File: config.mk
export PLATFORM = asap7
export DESIGN_NAME = led_seq_wbm
export DESIGN_NICKNAME = d
export VERILOG_FILES = /design/src/rtl/led_seq_wbm.sv
export SDC_FILE = /design/constraint.sdc
export NUM_CORES = 1
export LEC_CHECK = 0
export ABC_AREA = 0
export BUFFER_PORTS_ARGS = -buffer_cell BUFx2_ASAP7_75t_R
export CORE_MARGIN = 1
export CORE_UTILIZATION = 53
export CORNER = BC
export CTS_CLUSTER_DIAMETER = 20
export DETAILED_ROUTE_END_ITERATION = 12
export PLACE_DENSITY_LB_ADDON = 0.05
export SETUP_SLACK_MARGIN = 30.0
export SYNTH_ARGS = -nofsm -noshare
export SYNTH_HDL_FRONTEND = slang
export SYNTH_SLANG_ARGS = --single-unit
export TNS_END_PERCENT = 10
File: constraint.sdc
# times in ps, capacitances in fF
create_clock -name clk -period 241 [get_ports clk]
set_input_delay 24.1 -clock clk [delete_from_list [all_inputs] [get_ports clk]]
set_output_delay 24.1 -clock clk [all_outputs]
set_load 0.5 [all_outputs]
File: src/rtl/led_seq_wbm.sv
// led_seq_wbm: autonomous LED pattern sequencer acting as a single-beat
// Wishbone master towards the 4-bit LED register slave (address 0).
//
// Ports:
//   clk, reset        system clock; synchronous active-low reset
//   enable            sequencer run enable (level)
//   mode              0=static, 1=blink, 2=rotate-left, 3=bounce
//   period            base ticks per pattern step (0 behaves as 1)
//   pattern           seed / static pattern
//   wbm_address       always 0
//   wbm_writedata     {zeros, 4-bit pattern being written}
//   wbm_write         write strobe, high together with wbm_cycle
//   wbm_cycle         bus cycle in progress
//   wbm_ack           slave acknowledge (only looked at while waiting)
//   cur_leds          last pattern acknowledged by the slave
//   busy              write FSM not idle
//   err               sticky ack-timeout flag, cleared only by reset
module led_seq_wbm #(
  parameter int unsigned CLK_DIV     = 100000,
  parameter int unsigned ADDR_WIDTH  = 1,
  parameter int unsigned DATA_WIDTH  = 16,
  parameter int unsigned ACK_TIMEOUT = 15
) (
  input  logic                  clk,
  input  logic                  reset,
  input  logic                  enable,
  input  logic [1:0]            mode,
  input  logic [7:0]            period,
  input  logic [3:0]            pattern,
  output logic [ADDR_WIDTH-1:0] wbm_address,
  output logic [DATA_WIDTH-1:0] wbm_writedata,
  output logic                  wbm_write,
  output logic                  wbm_cycle,
  input  logic                  wbm_ack,
  output logic [3:0]            cur_leds,
  output logic                  busy,
  output logic                  err
);

  localparam int unsigned   PW         = $clog2(CLK_DIV);
  localparam int unsigned   TW         = $clog2(ACK_TIMEOUT + 1);
  localparam logic [PW-1:0] PRESC_LAST = PW'(CLK_DIV - 1);
  localparam logic [TW-1:0] TIMER_LAST = TW'(ACK_TIMEOUT - 1);

  typedef enum logic {S_IDLE, S_WAIT} state_t;
  state_t state, state_nxt;

  logic [PW-1:0] presc;
  logic [7:0]    step_cnt;
  logic [7:0]    eff_period;
  logic          en_d, rise, fall, tick, step;
  logic [1:0]    last_mode;
  logic          mode_new;
  logic          blink_off, bounce_up;
  logic          nxt_blink_off, nxt_bounce_up, dir_up;
  logic [3:0]    nxt, seed, rot_seed;
  logic          pend;
  logic [3:0]    pend_data;
  logic [3:0]    data_q, cur_q;
  logic [TW-1:0] timer;
  logic          err_q;
  logic          start, ack_done, timeout;

  assign rise       = enable & ~en_d;
  assign fall       = ~enable & en_d;
  assign tick       = enable && (presc == PRESC_LAST);
  assign eff_period = (period == 8'd0) ? 8'd1 : period;
  // 9-bit compare so a period lowered below the running count still fires.
  assign step       = tick && (({1'b0, step_cnt} + 9'd1) >= {1'b0, eff_period});
  assign mode_new   = (mode != last_mode);

  // Value written immediately on the enable rising edge.
  always_comb begin
    rot_seed = (pattern == 4'd0) ? 4'b0001 : pattern;
    case (mode)
      2'd2:    seed = rot_seed;
      2'd3:    seed = 4'b0001;
      default: seed = pattern;
    endcase
  end

  // Next pattern on a step; a mode change restarts blink phase / bounce direction.
  always_comb begin
    nxt           = '0;
    nxt_blink_off = blink_off;
    nxt_bounce_up = bounce_up;
    dir_up        = mode_new ? 1'b1 : bounce_up;
    case (mode)
      2'd0: nxt = pattern;
      2'd1: begin
        if (mode_new || !blink_off) begin
          nxt           = pattern;
          nxt_blink_off = 1'b1;
        end else begin
          nxt           = 4'b0000;
          nxt_blink_off = 1'b0;
        end
      end
      2'd2: nxt = (cur_q == 4'd0) ? rot_seed : {cur_q[2:0], cur_q[3]};
      2'd3: begin
        nxt_bounce_up = dir_up;
        case (cur_q)
          4'b0001: begin nxt = 4'b0010; nxt_bounce_up = 1'b1; end
          4'b0010: nxt = dir_up ? 4'b0100 : 4'b0001;
          4'b0100: nxt = dir_up ? 4'b1000 : 4'b0010;
          4'b1000: begin nxt = 4'b0100; nxt_bounce_up = 1'b0; end
          default: begin nxt = 4'b0001; nxt_bounce_up = 1'b1; end
        endcase
      end
      default: nxt = pattern;
    endcase
  end

  always_ff @(posedge clk) begin
    if (!reset) begin
      presc     <= '0;
      step_cnt  <= '0;
      en_d      <= 1'b0;
      pend      <= 1'b0;
      pend_data <= '0;
      blink_off <= 1'b0;
      bounce_up <= 1'b1;
      last_mode <= '0;
    end else begin
      en_d <= enable;
      if (!enable || presc == PRESC_LAST) presc <= '0;
      else                                presc <= presc + PW'(1);
      if (!enable)   step_cnt <= '0;
      else if (tick) step_cnt <= step ? 8'd0 : step_cnt + 8'd1;
      // A new value arriving in the same cycle as the FSM latches the old
      // one keeps pend set: single-entry, newest-wins pending slot.
      if (start) pend <= 1'b0;
      if (rise) begin
        pend      <= 1'b1;
        pend_data <= seed;
        blink_off <= 1'b1;
        bounce_up <= 1'b1;
        last_mode <= mode;
      end else if (fall) begin
        pend      <= 1'b1;
        pend_data <= 4'b0000;
      end else if (step) begin
        pend      <= 1'b1;
        pend_data <= nxt;
        blink_off <= nxt_blink_off;
        bounce_up <= nxt_bounce_up;
        last_mode <= mode;
      end
    end
  end

  always_ff @(posedge clk) begin
    if (!reset) state <= S_IDLE;
    else        state <= state_nxt;
  end

  always_comb begin
    state_nxt = state;
    start     = 1'b0;
    ack_done  = 1'b0;
    timeout   = 1'b0;
    case (state)
      S_IDLE: if (pend) begin
        start     = 1'b1;
        state_nxt = S_WAIT;
      end
      S_WAIT: if (wbm_ack) begin
        ack_done  = 1'b1;
        state_nxt = S_IDLE;
      end else if (timer == TIMER_LAST) begin
        timeout   = 1'b1;
        state_nxt = S_IDLE;
      end
      default: state_nxt = S_IDLE;
    endcase
  end

  always_ff @(posedge clk) begin
    if (!reset) begin
      data_q <= '0;
      timer  <= '0;
      cur_q  <= '0;
      err_q  <= 1'b0;
    end else begin
      if (start)                 begin data_q <= pend_data; timer <= '0; end
      else if (state == S_WAIT)  timer <= timer + TW'(1);
      if (ack_done) cur_q <= data_q;
      if (timeout)  err_q <= 1'b1;
    end
  end

  always_comb begin
    wbm_writedata      = '0;
    wbm_writedata[3:0] = data_q;
  end

  assign wbm_address = '0;
  assign wbm_cycle   = (state == S_WAIT);
  assign wbm_write   = (state == S_WAIT);
  assign busy        = (state != S_IDLE);
  assign cur_leds    = cur_q;
  assign err         = err_q;

endmodule

# [After elaboration in Yosys (flattened, before gate mapping)]
# Index checks and enable logic that the tools add are counted.
[word_totals] in_bits=18 register_bits=49 word_cells=95 out_inout_bits=25
[classes] bitwise=7 n_addsub=4 n_mux=37 n_reduce_logical=22 eq_ne=11 magnitude_cmp=1
[op_table] cell="one-hot mux 4 bit (4 select lines)" n=2
[op_table] cell="two-way mux 4 bit" n=7
[op_table] cell="two-way mux 1 bit" n=19
[op_table] cell="adder 17 x 1 -> 17 bit, second input constant" n=1
[op_table] cell="== test 17 bit, second input constant" n=1
[op_table] cell="two-way mux 8 bit" n=2
[op_table] cell="adder 8 x 1 -> 9 bit, second input constant" n=1
[op_table] cell="greater-or-equal comparator 9 x 8 -> 1 bit" n=1
[op_table] cell="adder 8 x 1 -> 8 bit, second input constant" n=1
[op_table] cell="== test 4 bit, second input constant" n=2
[op_table] cell="logical NOT 4 bit" n=2
[op_table] cell="logical NOT 8 bit" n=1
[op_table] cell="one-hot mux 4 bit (2 select lines)" n=1
[op_table] cell="OR reduction 2 bit" n=4
[op_table] cell="two-way mux 2 bit" n=3
[op_table] cell="AND reduction 3 bit" n=2
[op_table] cell="inverter 1 bit" n=5
[op_table] cell="adder 4 x 1 -> 4 bit, second input constant" n=1
[op_table] cell="== test 2 bit, second input constant" n=2
[op_table] cell="== test 4 x 1 -> 1 bit, second input constant" n=1
[op_table] cell="== test 4 x 2 -> 1 bit, second input constant" n=1
[op_table] cell="== test 4 x 3 -> 1 bit, second input constant" n=1
[op_table] cell="one-hot mux 1 bit (2 select lines)" n=2
[op_table] cell="AND reduction 2 bit" n=2
[op_table] cell="other kinds (12)" n=17

# [Depth between registers and ports, before layout]
# Gate-level depths: netlist of the first run.
[depth] ltp_word=8 ltp_mapped=10 depth_no_buf=8

# [Worst setup path before layout of the first run]
# OpenSTA, ideal clock, no wires.
[synth_path] kind="reg-to-reg" startpoint="register presc[0]" endpoint="register presc[16]" path_stages_with_launch=9 slack_ps=-35.9 t_arrival_ps=261.9 path_buffers=0 synth_period_minus_slack_ps=276.9 required_ps=226.1 setup_ps=14.9 cell_sequence="DFFHQNx1 > OR5x1 > OR5x1 > OR3x1 > OR2x2 > OR3x1 > OR3x1 > XNOR2x1 > AND2x4"
[synth_between] elab_chain_cells=3 word_cells_on_any_way=4 cone_classes="1 x add/sub; 1 x eq/ne; 2 x reduce/logical"
[synth_rtl] element="start, declared" line_no="48" source="logic [PW-1:0] presc;"
[synth_rtl] element="start signal, assigned" line_no="127" source="else presc <= presc + PW'(1);"
[synth_rtl] element="parallel branches: the longest is 3 deep, another holds adder 17 x 1 -> 17 bit"
# Several ways; the timed one is not identified.
# A chain may end at the register's enable or synchronous reset.

# [Final worst setup path of the first run]
[layout_path] startpoint="register step_cnt[4]" endpoint="register pend_data[3]"
[layout_between] elab_chain_cells=4
[layout_rtl] element="start, declared" line_no="49" source="logic [7:0] step_cnt;"
[layout_rtl] element="start signal, assigned" line_no="129" source="else if (tick) step_cnt <= step ? 8'd0 : step_cnt + 8'd1;"
[layout_rtl] element="adder 8 x 1 -> 9 bit" line_no="69" source="assign step = tick && (({1'b0, step_cnt} + 9'd1) >= {1'b0, eff_period});"
[layout_rtl] element="greater-or-equal comparator 9 x 8 -> 1 bit" line_no="69"
[layout_rtl] element="logical AND 1 bit" line_no="69"
[layout_rtl] element="nonzero test 3 bit (no source line)"
[layout_rtl] element="end signal, assigned" line_no="144" source="pend_data <= nxt;"
[layout_rtl] element="end, declared" line_no="58" source="logic [3:0] pend_data;"
# Every way passes these cells.

==> results of run 1 <==
[through the flow]
| step | std cells | setup TNS (ps) | instance area [um^2] | worst slack (ps) | power, W |
|---|---|---|---|---|---|
| global placement | 452 | -147 | 46.9 | -10.9 | 0.000426 |
| floorplan | 358 | -408 | 42.4 | -30.8 | 0.000410 |
| detailed placement | 452 | -188 | 46.9 | -13.6 | 0.000426 |
| finish | 460 | -125 | 48.1 | -10.3 | 0.000641 |
| global route | 460 | -300 | 48.1 | -19.6 | 0.000656 |
| CTS | 460 | -144 | 48.1 | -11.0 | 0.000644 |
[layout make-up]
type | count | area (um^2)
fillers | 462 | 28.0
repair buffers | 60 | 4.88
inverters | 38 | 1.68
well taps | 64 | 1.87
tie cells | 13 | 0.569
clock buffers | 7 | 1.04
multi-input cells | 228 | 23.6
flip-flops and latches | 49 | 14.3
clock inverters | 1 | 0.117
[worst max-delay path: stages (launching register included)]
cell	delay [ps]
DFFHQNx1	43
OR5x1	40
OR3x2	33
NAND2x2	11
BUFx3	14
MAJx2	16
AO21x1	13
OA21x2	24
BUFx3	17
OA211x2	19
AO21x1	12
[power by group through the flow]
| stage | logic [W] | registers, W | clock network (W) |
|---|---|---|---|
| finish | 0.0000925 | 0.000323 | 0.000226 |
| CTS | 0.0000924 | 0.000323 | 0.000229 |
| global placement | 0.0000917 | 0.000334 | 0 |
| floorplan | 0.0000765 | 0.000334 | 0 |
| global route | 0.0000972 | 0.000323 | 0.000236 |
| detailed placement | 0.0000918 | 0.000334 | 0 |
[registers in the layout, summed over array words and instances (netlist names)]
signal / flops
cur_leds: 4
pend: 1
blink_off: 1
data_q: 4
en_d: 1
timer: 4
pend_data: 4
step_cnt: 8
presc: 17
err: 1
bounce_up: 1
busy: 1
last_mode: 2
[path summary, 6_finish.rpt]
check             cells past startpoint            to   startpoint
setup / recovery                     10  pend_data[3]  step_cnt[4]
hold / removal                        2          en_d        reset
setup reg to reg                     10  pend_data[3]  step_cnt[4]
hold reg to reg                       1           err          err
[cells by family after synthesis]
kind of cell,after synthesis,share of synthesized area (%)
and+or+nand+nor,130,28.4
DFF,49,34.2
other,1,0.105
xor gates and xnor gates,16,6.21
AOI/OAI and AO/OA,80,21.1
buffers and inverters,68,9.42
adders and majority gates,2,0.628
[what timing repair did]
item,4_1_cts,5_1_grt
pin swaps,9,6
gates cloned,0,0
gates resized for setup,1,1
hold buffers,0,0
endpoints found under the setup margin,28,28
[metal layers]
metal	vias up	part of all wire, %	track usage (%)
M1	1271	-	-
M2	1640	43	18.0
M3	105	49	14.9
M4	33	4.9	1.74
M5	0	3.1	2.12
M6	0	0	0
M7	-	0	0
[cells in the final DEF, fill, tap and decap left out, types with 2 or more instances in the layout]
cell type,synthesis,layout
DFFHQNx1,49,49
INVx1,38,37
BUFx2,28,34
AND3x1,32,32
BUFx3,1,30
AO21x1,22,22
OA211x2,21,21
AND2x2,21,20
OR3x1,19,19
NAND2x1,20,19
OAI21x1,13,13
TIELOx1,1,13
AND4x1,10,10
OA21x2,9,9
OR2x2,8,8
XOR2x2,8,8
NOR2x1,7,7
XNOR2x2,6,6
OR4x1,6,6
AO32x1,5,5
OR5x1,4,4
AOI21x1,4,4
OAI22x1,2,2
XNOR2x1,2,2
MAJx2,2,2
AO33x2,2,2
AND2x4,1,2
==> flow_metrics.env, run 1 <==
export IMPL_synth_cell_type_count=32
export IMPL_cts_tree="done"
export IMPL_dieArea_um2=118
export IMPL_yosysSeqAreaShare_pct=34.2
export IMPL_finalCriticalPeriod_ps=251
export IMPL_grtUsageTotal_pct=7.56
export IMPL_clock_latency_ps=44
export IMPL_synth_area_top_cells="DFFHQNx1, AND3x1, OA211x2"
export IMPL_relSlewSlack_pct=80.8
export IMPL_worst_path_max_fanout=6
export IMPL_synth_seq_cells=49
export IMPL_hp_class="in2reg"
export IMPL_drt_m2_wl_um=307
export IMPL_gr_total_overflow=0
export IMPL_dpl_hpwl_um=550
export IMPL_clkSlewWorstSetupHoldPaths_ps=34
export IMPL_criticalPathCategory="reg2reg"
export IMPL_synth_commonest_cells="DFFHQNx1, INVx1, AND3x1"
export IMPL_p_leak_nw=33.0
export IMPL_synth_async_reset_ratio_pct=0
export IMPL_pwr_share_comb_pct=14.4
export IMPL_syn2layout_area_growth_pct=15.0
export IMPL_power_switching_share_pct=24.9
export IMPL_dr_wl_m3_um=346
export IMPL_hold_violations=0
export IMPL_synth_cells=346
export IMPL_layout_nets=413
export IMPL_rows=32
export IMPL_final_util_pct=63.2
export IMPL_grt_pass1_vias=2891
export IMPL_wl_per_cell_um=1.55
export IMPL_synth_top_cell_area_share_pct=34.2
export IMPL_cp_start_kind="flop"
export IMPL_synth_area_per_cell_um2=0.121
export IMPL_die_h_um=10.9
export IMPL_slew_viol_final=0
export IMPL_dr_total_vias=3049
export IMPL_drtAntennaViolNets=0
export IMPL_cts_root_buf="BUFx2"
export IMPL_final_setup_viol_count=18
export IMPL_yosys_warnings=1
export IMPL_synth_most_common_cell="DFFHQNx1"
export IMPL_synth_ff_type="DFFHQNx1"
export IMPL_start_util_pct=55.0
export IMPL_routed_wl_um=713
export IMPL_crit_required_ps=275
export IMPL_fmax_ghz=3.98
export IMPL_pwr_share_seq_pct=50.3
export IMPL_rsz0062_at_grt="yes"
export IMPL_grt_pass1_wl_um=1220
export IMPL_io_pins=43
export IMPL_dr_first_iter_drc_count=98
export IMPL_routabilityCongestion=0.523
export IMPL_violations="setup timing"
export IMPL_fp_coreArea_um2=76.0
export IMPL_post_cts_setup_buffers=0
export IMPL_synth_area_leader_cell="DFFHQNx1"
export IMPL_port_buffers=29
export IMPL_power_density_nw_per_um2=13300
export IMPL_whs_ps=2.57
export IMPL_ir_drop_mv=3.84
export IMPL_htree_levels=2
export IMPL_clock_skew_final_ps=5.37
export IMPL_die_x_um=10.9
export IMPL_dr_pass1_iters=2
export IMPL_internal_power_w=0.000482
export IMPL_r2r_slack_ps=-10
export IMPL_drcViolationCount=0
export IMPL_wl_m4_um=35
export IMPL_clock_sinks=49
export IMPL_arrival_ps=286
export IMPL_status="finished with violations"
export IMPL_p_sw_w=0.000159
export IMPL_period_share_pct=104
export IMPL_antenna_cells=0
export IMPL_worst_pin_slew_ps=61.6
export IMPL_worst_slack_ps=-10.3
export IMPL_clkPwrFrac_pct=35.2
export IMPL_end_kind="flop"
export IMPL_cts_made_buffers=5
export IMPL_grt_max_degree=30
export IMPL_cts_path_max_buffers=2
export IMPL_viasPerCell=6.63
export IMPL_syn_area_um2=41.8
export IMPL_drive_gt1_share_pct=38.1
export IMPL_cap_violations=0
(Power assumes the default switching activity.)
==> inputs of run 2 (changes only) <==
Settings changed: SETUP_SLACK_MARGIN 30.0 to 40.0.
==> flow_metrics.env, run 2 (same netlist as run 1, synthesis figures left out) <==
export IMPL_arrival_ps=285
export IMPL_cp_start_kind="flop"
export IMPL_p_leak_nw=33.1
export IMPL_viasPerCell=6.68
export IMPL_design_area_um2=48.1
export IMPL_criticalPathCategory="reg2reg"
export IMPL_routed_wl_um=710
export IMPL_drcViolationCount=0
export IMPL_grtUsageTotal_pct=7.58
export IMPL_start_util_pct=55.0
export IMPL_cts_root_buf="BUFx2"
export IMPL_status="finished with violations"
export IMPL_worst_pin_slew_ps=62.3
export IMPL_end_kind="flop"
export IMPL_port_buffers=29
export IMPL_slew_viol_final=0
export IMPL_fp_coreArea_um2=76.0
export IMPL_largest_register="presc"
export IMPL_clock_skew_final_ps=5.14
export IMPL_largest_reg_flops=17
export IMPL_dr_pass1_iters=4
export IMPL_relSlewSlack_pct=80.5
export IMPL_grt_pass1_wl_um=1220
export IMPL_finalCriticalPeriod_ps=251
export IMPL_drtAntennaViolNets=0
export IMPL_power_density_nw_per_um2=13300
export IMPL_drt_m2_wl_um=300
export IMPL_cts_path_max_buffers=2
export IMPL_finalNonFillerCells=460
export IMPL_drive_gt1_share_pct=38.1
export IMPL_routabilityCongestion=0.523
export IMPL_clkSlewWorstSetupHoldPaths_ps=34
export IMPL_reg2reg_from="step_cnt[4]"
export IMPL_die_h_um=10.9
export IMPL_fmax_ghz=3.98
export IMPL_cts_tree="done"
export IMPL_dr_total_vias=3074
export IMPL_min_delay_start="reset"
export IMPL_gr_total_overflow=0
export IMPL_final_common_cell="DFFHQNx1"
export IMPL_clock_sinks=49
export IMPL_dp_cells=452
export IMPL_num_fill_cells=463
export IMPL_antenna_cells=0
export IMPL_syn2layout_area_growth_pct=15.1
export IMPL_dr_wl_m3_um=345
export IMPL_violations="setup timing"
export IMPL_wl_m4_um=42
export IMPL_clock_latency_ps=43
export IMPL_cap_violations=0
export IMPL_post_cts_setup_buffers=0
export IMPL_grt_max_degree=30
export IMPL_worst_path_max_fanout=6
export IMPL_r2r_slack_ps=-10
export IMPL_dr_first_iter_drc_count=119
export IMPL_rows=32
export IMPL_cts_made_buffers=5
export IMPL_cp_startpoint="step_cnt[4]"
export IMPL_worst_slack_ps=-10.2
export IMPL_hold_violations=0
export IMPL_placed_cell_area_um2=46.9
export IMPL_ir_drop_mv=3.84
export IMPL_htree_levels=2
export IMPL_dpl_hpwl_um=550
export IMPL_final_cell_mix="DFFHQNx1, INVx1, BUFx2"
export IMPL_wl_per_cell_um=1.54
export IMPL_period_share_pct=104
export IMPL_layout_nets=413
export IMPL_dieArea_um2=118
export IMPL_hp_class="in2reg"
export IMPL_grt_pass1_vias=2894
export IMPL_die_x_um=10.9
export IMPL_final_setup_viol_count=18
export IMPL_rsz0062_at_grt="yes"
export IMPL_reg_top3="presc: 17 flops, step_cnt: 8 flops"
export IMPL_crit_required_ps=275
export IMPL_io_pins=43
run 2: power by group:
group | switching [W] | internal, W
combinational | 0.0000441 | 0.0000484
clock | 0.000108 | 0.000117
sequential | 0.00000616 | 0.000316
total | 0.000158 | 0.000481
run 2: final cells by class:
cell class | instances | area (um^2) | area share [%]
inverter | 38 | 1.71 | 3.55
multi-input combinational | 228 | 23.6 | 49.2
clock buffer | 7 | 1.04 | 2.15
clock inverter | 1 | 0.117 | 0.242
sequential | 49 | 14.3 | 29.7
tie | 13 | 0.569 | 1.18
tap | 64 | 1.87 | 3.88
timing repair buffer | 60 | 4.88 | 10.2
run 2: routing by layer:
layer  vias to the layer above  part of all wire, %  GRT usage [%]
M7                           -                    0              0
M5                           0                  3.1           2.12
M2                        1653                   42           18.1
M6                           0                    0              0
M3                         115                   49           14.9
M4                          35                  5.9           1.74
M1                        1271                    -              -
run 2: worst paths after layout:
path	endpoint	cells past startpoint
setup reg to reg	pend_data[3]	10
setup / recovery	pend_data[3]	10
hold / removal	en_d	2
hold reg to reg	err	1
run 2: critical path: stages (launching register included):
cell and delay, ps:
DFFHQNx1 43, OR5x1 40, OR3x2 33, NAND2x2 11
BUFx3 14, MAJx2 16, AO21x1 13, OA21x2 23
BUFx3 17, OA211x2 19, AO21x1 12
run 2: stage by stage:
step / power [W] / setup slack (ps) / setup TNS [ps] / util, % / hold slack (ps)
floorplan: 0.000410 / -30.8 / -408 / - / 31.4
global placement: 0.000426 / -10.9 / -147 / 61.6 / 36.1
detailed placement: 0.000426 / -13.6 / -188 / 61.6 / 36.4
CTS: 0.000644 / -11.0 / -144 / 63.2 / 1.42
global route: 0.000656 / -19.6 / -296 / 63.3 / 0.183
finish: 0.000640 / -10.2 / -126 / 63.3 / 2.78
run 2: repair_timing:
action	in CTS	in global routing
hold buffers	0	0
endpoints found under the setup margin	28	28
pin swaps	11	15
resized for setup	3	1
==> inputs of run 3 (changes only) <==
Settings changed: RECOVER_POWER set to 50.
==> flow_metrics.env, run 3 (same netlist as run 1, synthesis figures left out) <==
export IMPL_status="finished with violations"
export IMPL_violations="setup timing"
export IMPL_final_common_cell="DFFHQNx1"
export IMPL_p_leak_nw=33.0
export IMPL_finalNonFillerCells=460
export IMPL_wl_per_cell_um=1.54
export IMPL_io_pins=43
export IMPL_min_delay_start="reset"
export IMPL_start_util_pct=55.0
export IMPL_power_density_nw_per_um2=13300
export IMPL_dieArea_um2=118
export IMPL_reg2reg_from="step_cnt[4]"
export IMPL_cap_violations=0
export IMPL_drive_gt1_share_pct=38.1
export IMPL_drt_m2_wl_um=300
export IMPL_critPathTopFamily="simple AND/OR/NAND/NOR gates"
export IMPL_finalCriticalPeriod_ps=251
export IMPL_final_util_pct=63.2
export IMPL_worst_path_max_fanout=6
export IMPL_reg_top3="presc: 17 flops, step_cnt: 8 flops"
export IMPL_holdPathStages=2
export IMPL_clock_sinks=49
export IMPL_rsz0062_at_grt="yes"
export IMPL_arrival_ps=285
export IMPL_worst_slack_ps=-10.2
export IMPL_wl_m4_um=42
export IMPL_syn2layout_area_growth_pct=15.0
export IMPL_clkSlewWorstSetupHoldPaths_ps=34
export IMPL_multi_input_area_um2=23.6
export IMPL_grt_pass1_wl_um=1220
export IMPL_design_area_um2=48.1
export IMPL_cp_cell_sequence="OR5x1 -> OR3x2 -> NAND2x2 -> BUFx3 -> MAJx2 -> AO21x1 -> OA21x2 -> BUFx3 -> OA211x2 -> AO21x1"
export IMPL_relSlewSlack_pct=80.5
export IMPL_setup_tns_ps=-126
export IMPL_viasPerCell=6.68
export IMPL_regArea_um2=14.3
export IMPL_largest_register="presc"
export IMPL_period_share_pct=104
export IMPL_dpl_hpwl_um=550
export IMPL_largest_reg_flops=17
export IMPL_clock_skew_final_ps=5.14
export IMPL_crit_path_max_incr_delay_ps=43
export IMPL_criticalPathCategory="reg2reg"
export IMPL_clock_latency_ps=43
export IMPL_routed_wl_um=710
export IMPL_crit_buf_inv=2
export IMPL_postCtsHoldBufs=0
export IMPL_layout_nets=413
export IMPL_r2r_slack_ps=-10
export IMPL_die_h_um=10.9
export IMPL_die_x_um=10.9
export IMPL_place_ws_ps=-13.6
export IMPL_ff2ff_path_depth=10
export IMPL_rows=32
export IMPL_crit_path_top_delay_cell="DFFHQNx1"
export IMPL_dr_pass1_iters=4
export IMPL_port_buffers=29
export IMPL_drcViolationCount=0
export IMPL_drtAntennaViolNets=0
export IMPL_cp_startpoint="step_cnt[4]"
export IMPL_grtUsageTotal_pct=7.58
export IMPL_min_to="en_d"
export IMPL_cp_depth=10
export IMPL_cp_start_kind="flop"
export IMPL_grt_max_degree=30
export IMPL_cts_tree="done"
export IMPL_end_kind="flop"
export IMPL_r2r_end="pend_data[3]"
export IMPL_num_fill_cells=462
export IMPL_dp_cells=452
export IMPL_placed_cell_area_um2=46.9
export IMPL_final_setup_viol_count=18
export IMPL_routabilityCongestion=0.523
export IMPL_highest_layer="M5"
export IMPL_htree_levels=2
export IMPL_final_cell_mix="DFFHQNx1, INVx1, BUFx2"
export IMPL_fmax_ghz=3.98
export IMPL_grt_pass1_vias=2894
export IMPL_dr_wl_m3_um=345
export IMPL_hold_violations=0
export IMPL_dr_total_vias=3074
export IMPL_antenna_cells=0
export IMPL_crit_required_ps=275
export IMPL_worst_pin_slew_ps=62.3
export IMPL_hp_class="in2reg"
export IMPL_slew_viol_final=0
export IMPL_cts_root_buf="BUFx2"
export IMPL_cts_made_buffers=5
export IMPL_dr_first_iter_drc_count=119
export IMPL_fp_coreArea_um2=76.0
export IMPL_ir_drop_mv=3.84
export IMPL_cts_path_max_buffers=2
export IMPL_gr_total_overflow=0
[run 3: cell count changes in the layout (fill, tap and decap cells not counted)]
cell   previous run  this run
BUFx3            30        28
BUFx2            34        36
[run 3: worst max path at each step]
| stage | end | slack (ps) |
|---|---|---|
| detailed placement | last_mode[0] | -14 |
| global route | pend_data[3] | -20 |
| CTS | pend_data[3] | -11 |
| finish | pend_data[3] | -10 |
| floorplan | presc[16] | -31 |
| global placement | last_mode[1] | -11 |
[run 3: worst register-to-register path, stage by stage, from the launching register on]
cell and delay (ps):
DFFHQNx1 43, OR5x1 40, OR3x2 33, NAND2x2 11
BUFx3 14, MAJx2 17, AO21x1 14, OA21x2 23
BUFx3 18, OA211x2 19, AO21x1 12
[run 3: metrics by stage]
step / power (W) / hold slack [ps]
floorplan: 0.000410 / 31.4
global placement: 0.000426 / 36.1
detailed placement: 0.000426 / 36.4
CTS: 0.000644 / 1.42
global route: 0.000656 / 0.183
finish: 0.000639 / 2.78
[run 3: final cells by class]
| class | instances | share of cell area [%] |
|---|---|---|
| multi-input combinational | 228 | 49.2 |
| sequential | 49 | 29.7 |
| timing repair buffer | 60 | 10.1 |
| tap | 64 | 3.88 |
| inverter | 38 | 3.55 |
| clock buffer | 7 | 2.15 |
| tie | 13 | 1.18 |
| clock inverter | 1 | 0.243 |
[run 3: layer usage]
layer,vias to the layer above,track usage [%]
M1,1271,-
M2,1653,18.1
M3,115,14.9
M4,35,1.74
M5,0,2.12
M6,0,0
M7,-,0
[run 3: report_power, final]
| group | switching, W | internal, W | leakage, nW |
|---|---|---|---|
| Clock | 0.000108 | 0.000117 | 1.00 |
| Sequential | 0.00000612 | 0.000316 | 7.99 |
| Combinational | 0.0000441 | 0.0000481 | 24.0 |
| Total | 0.000158 | 0.000481 | 33.0 |
[run 3: repair_timing]
action	in CTS	in global routing
setup buffers	0	0
gates resized for setup	3	1
pin swaps	11	15
setup endpoints to repair	28	28
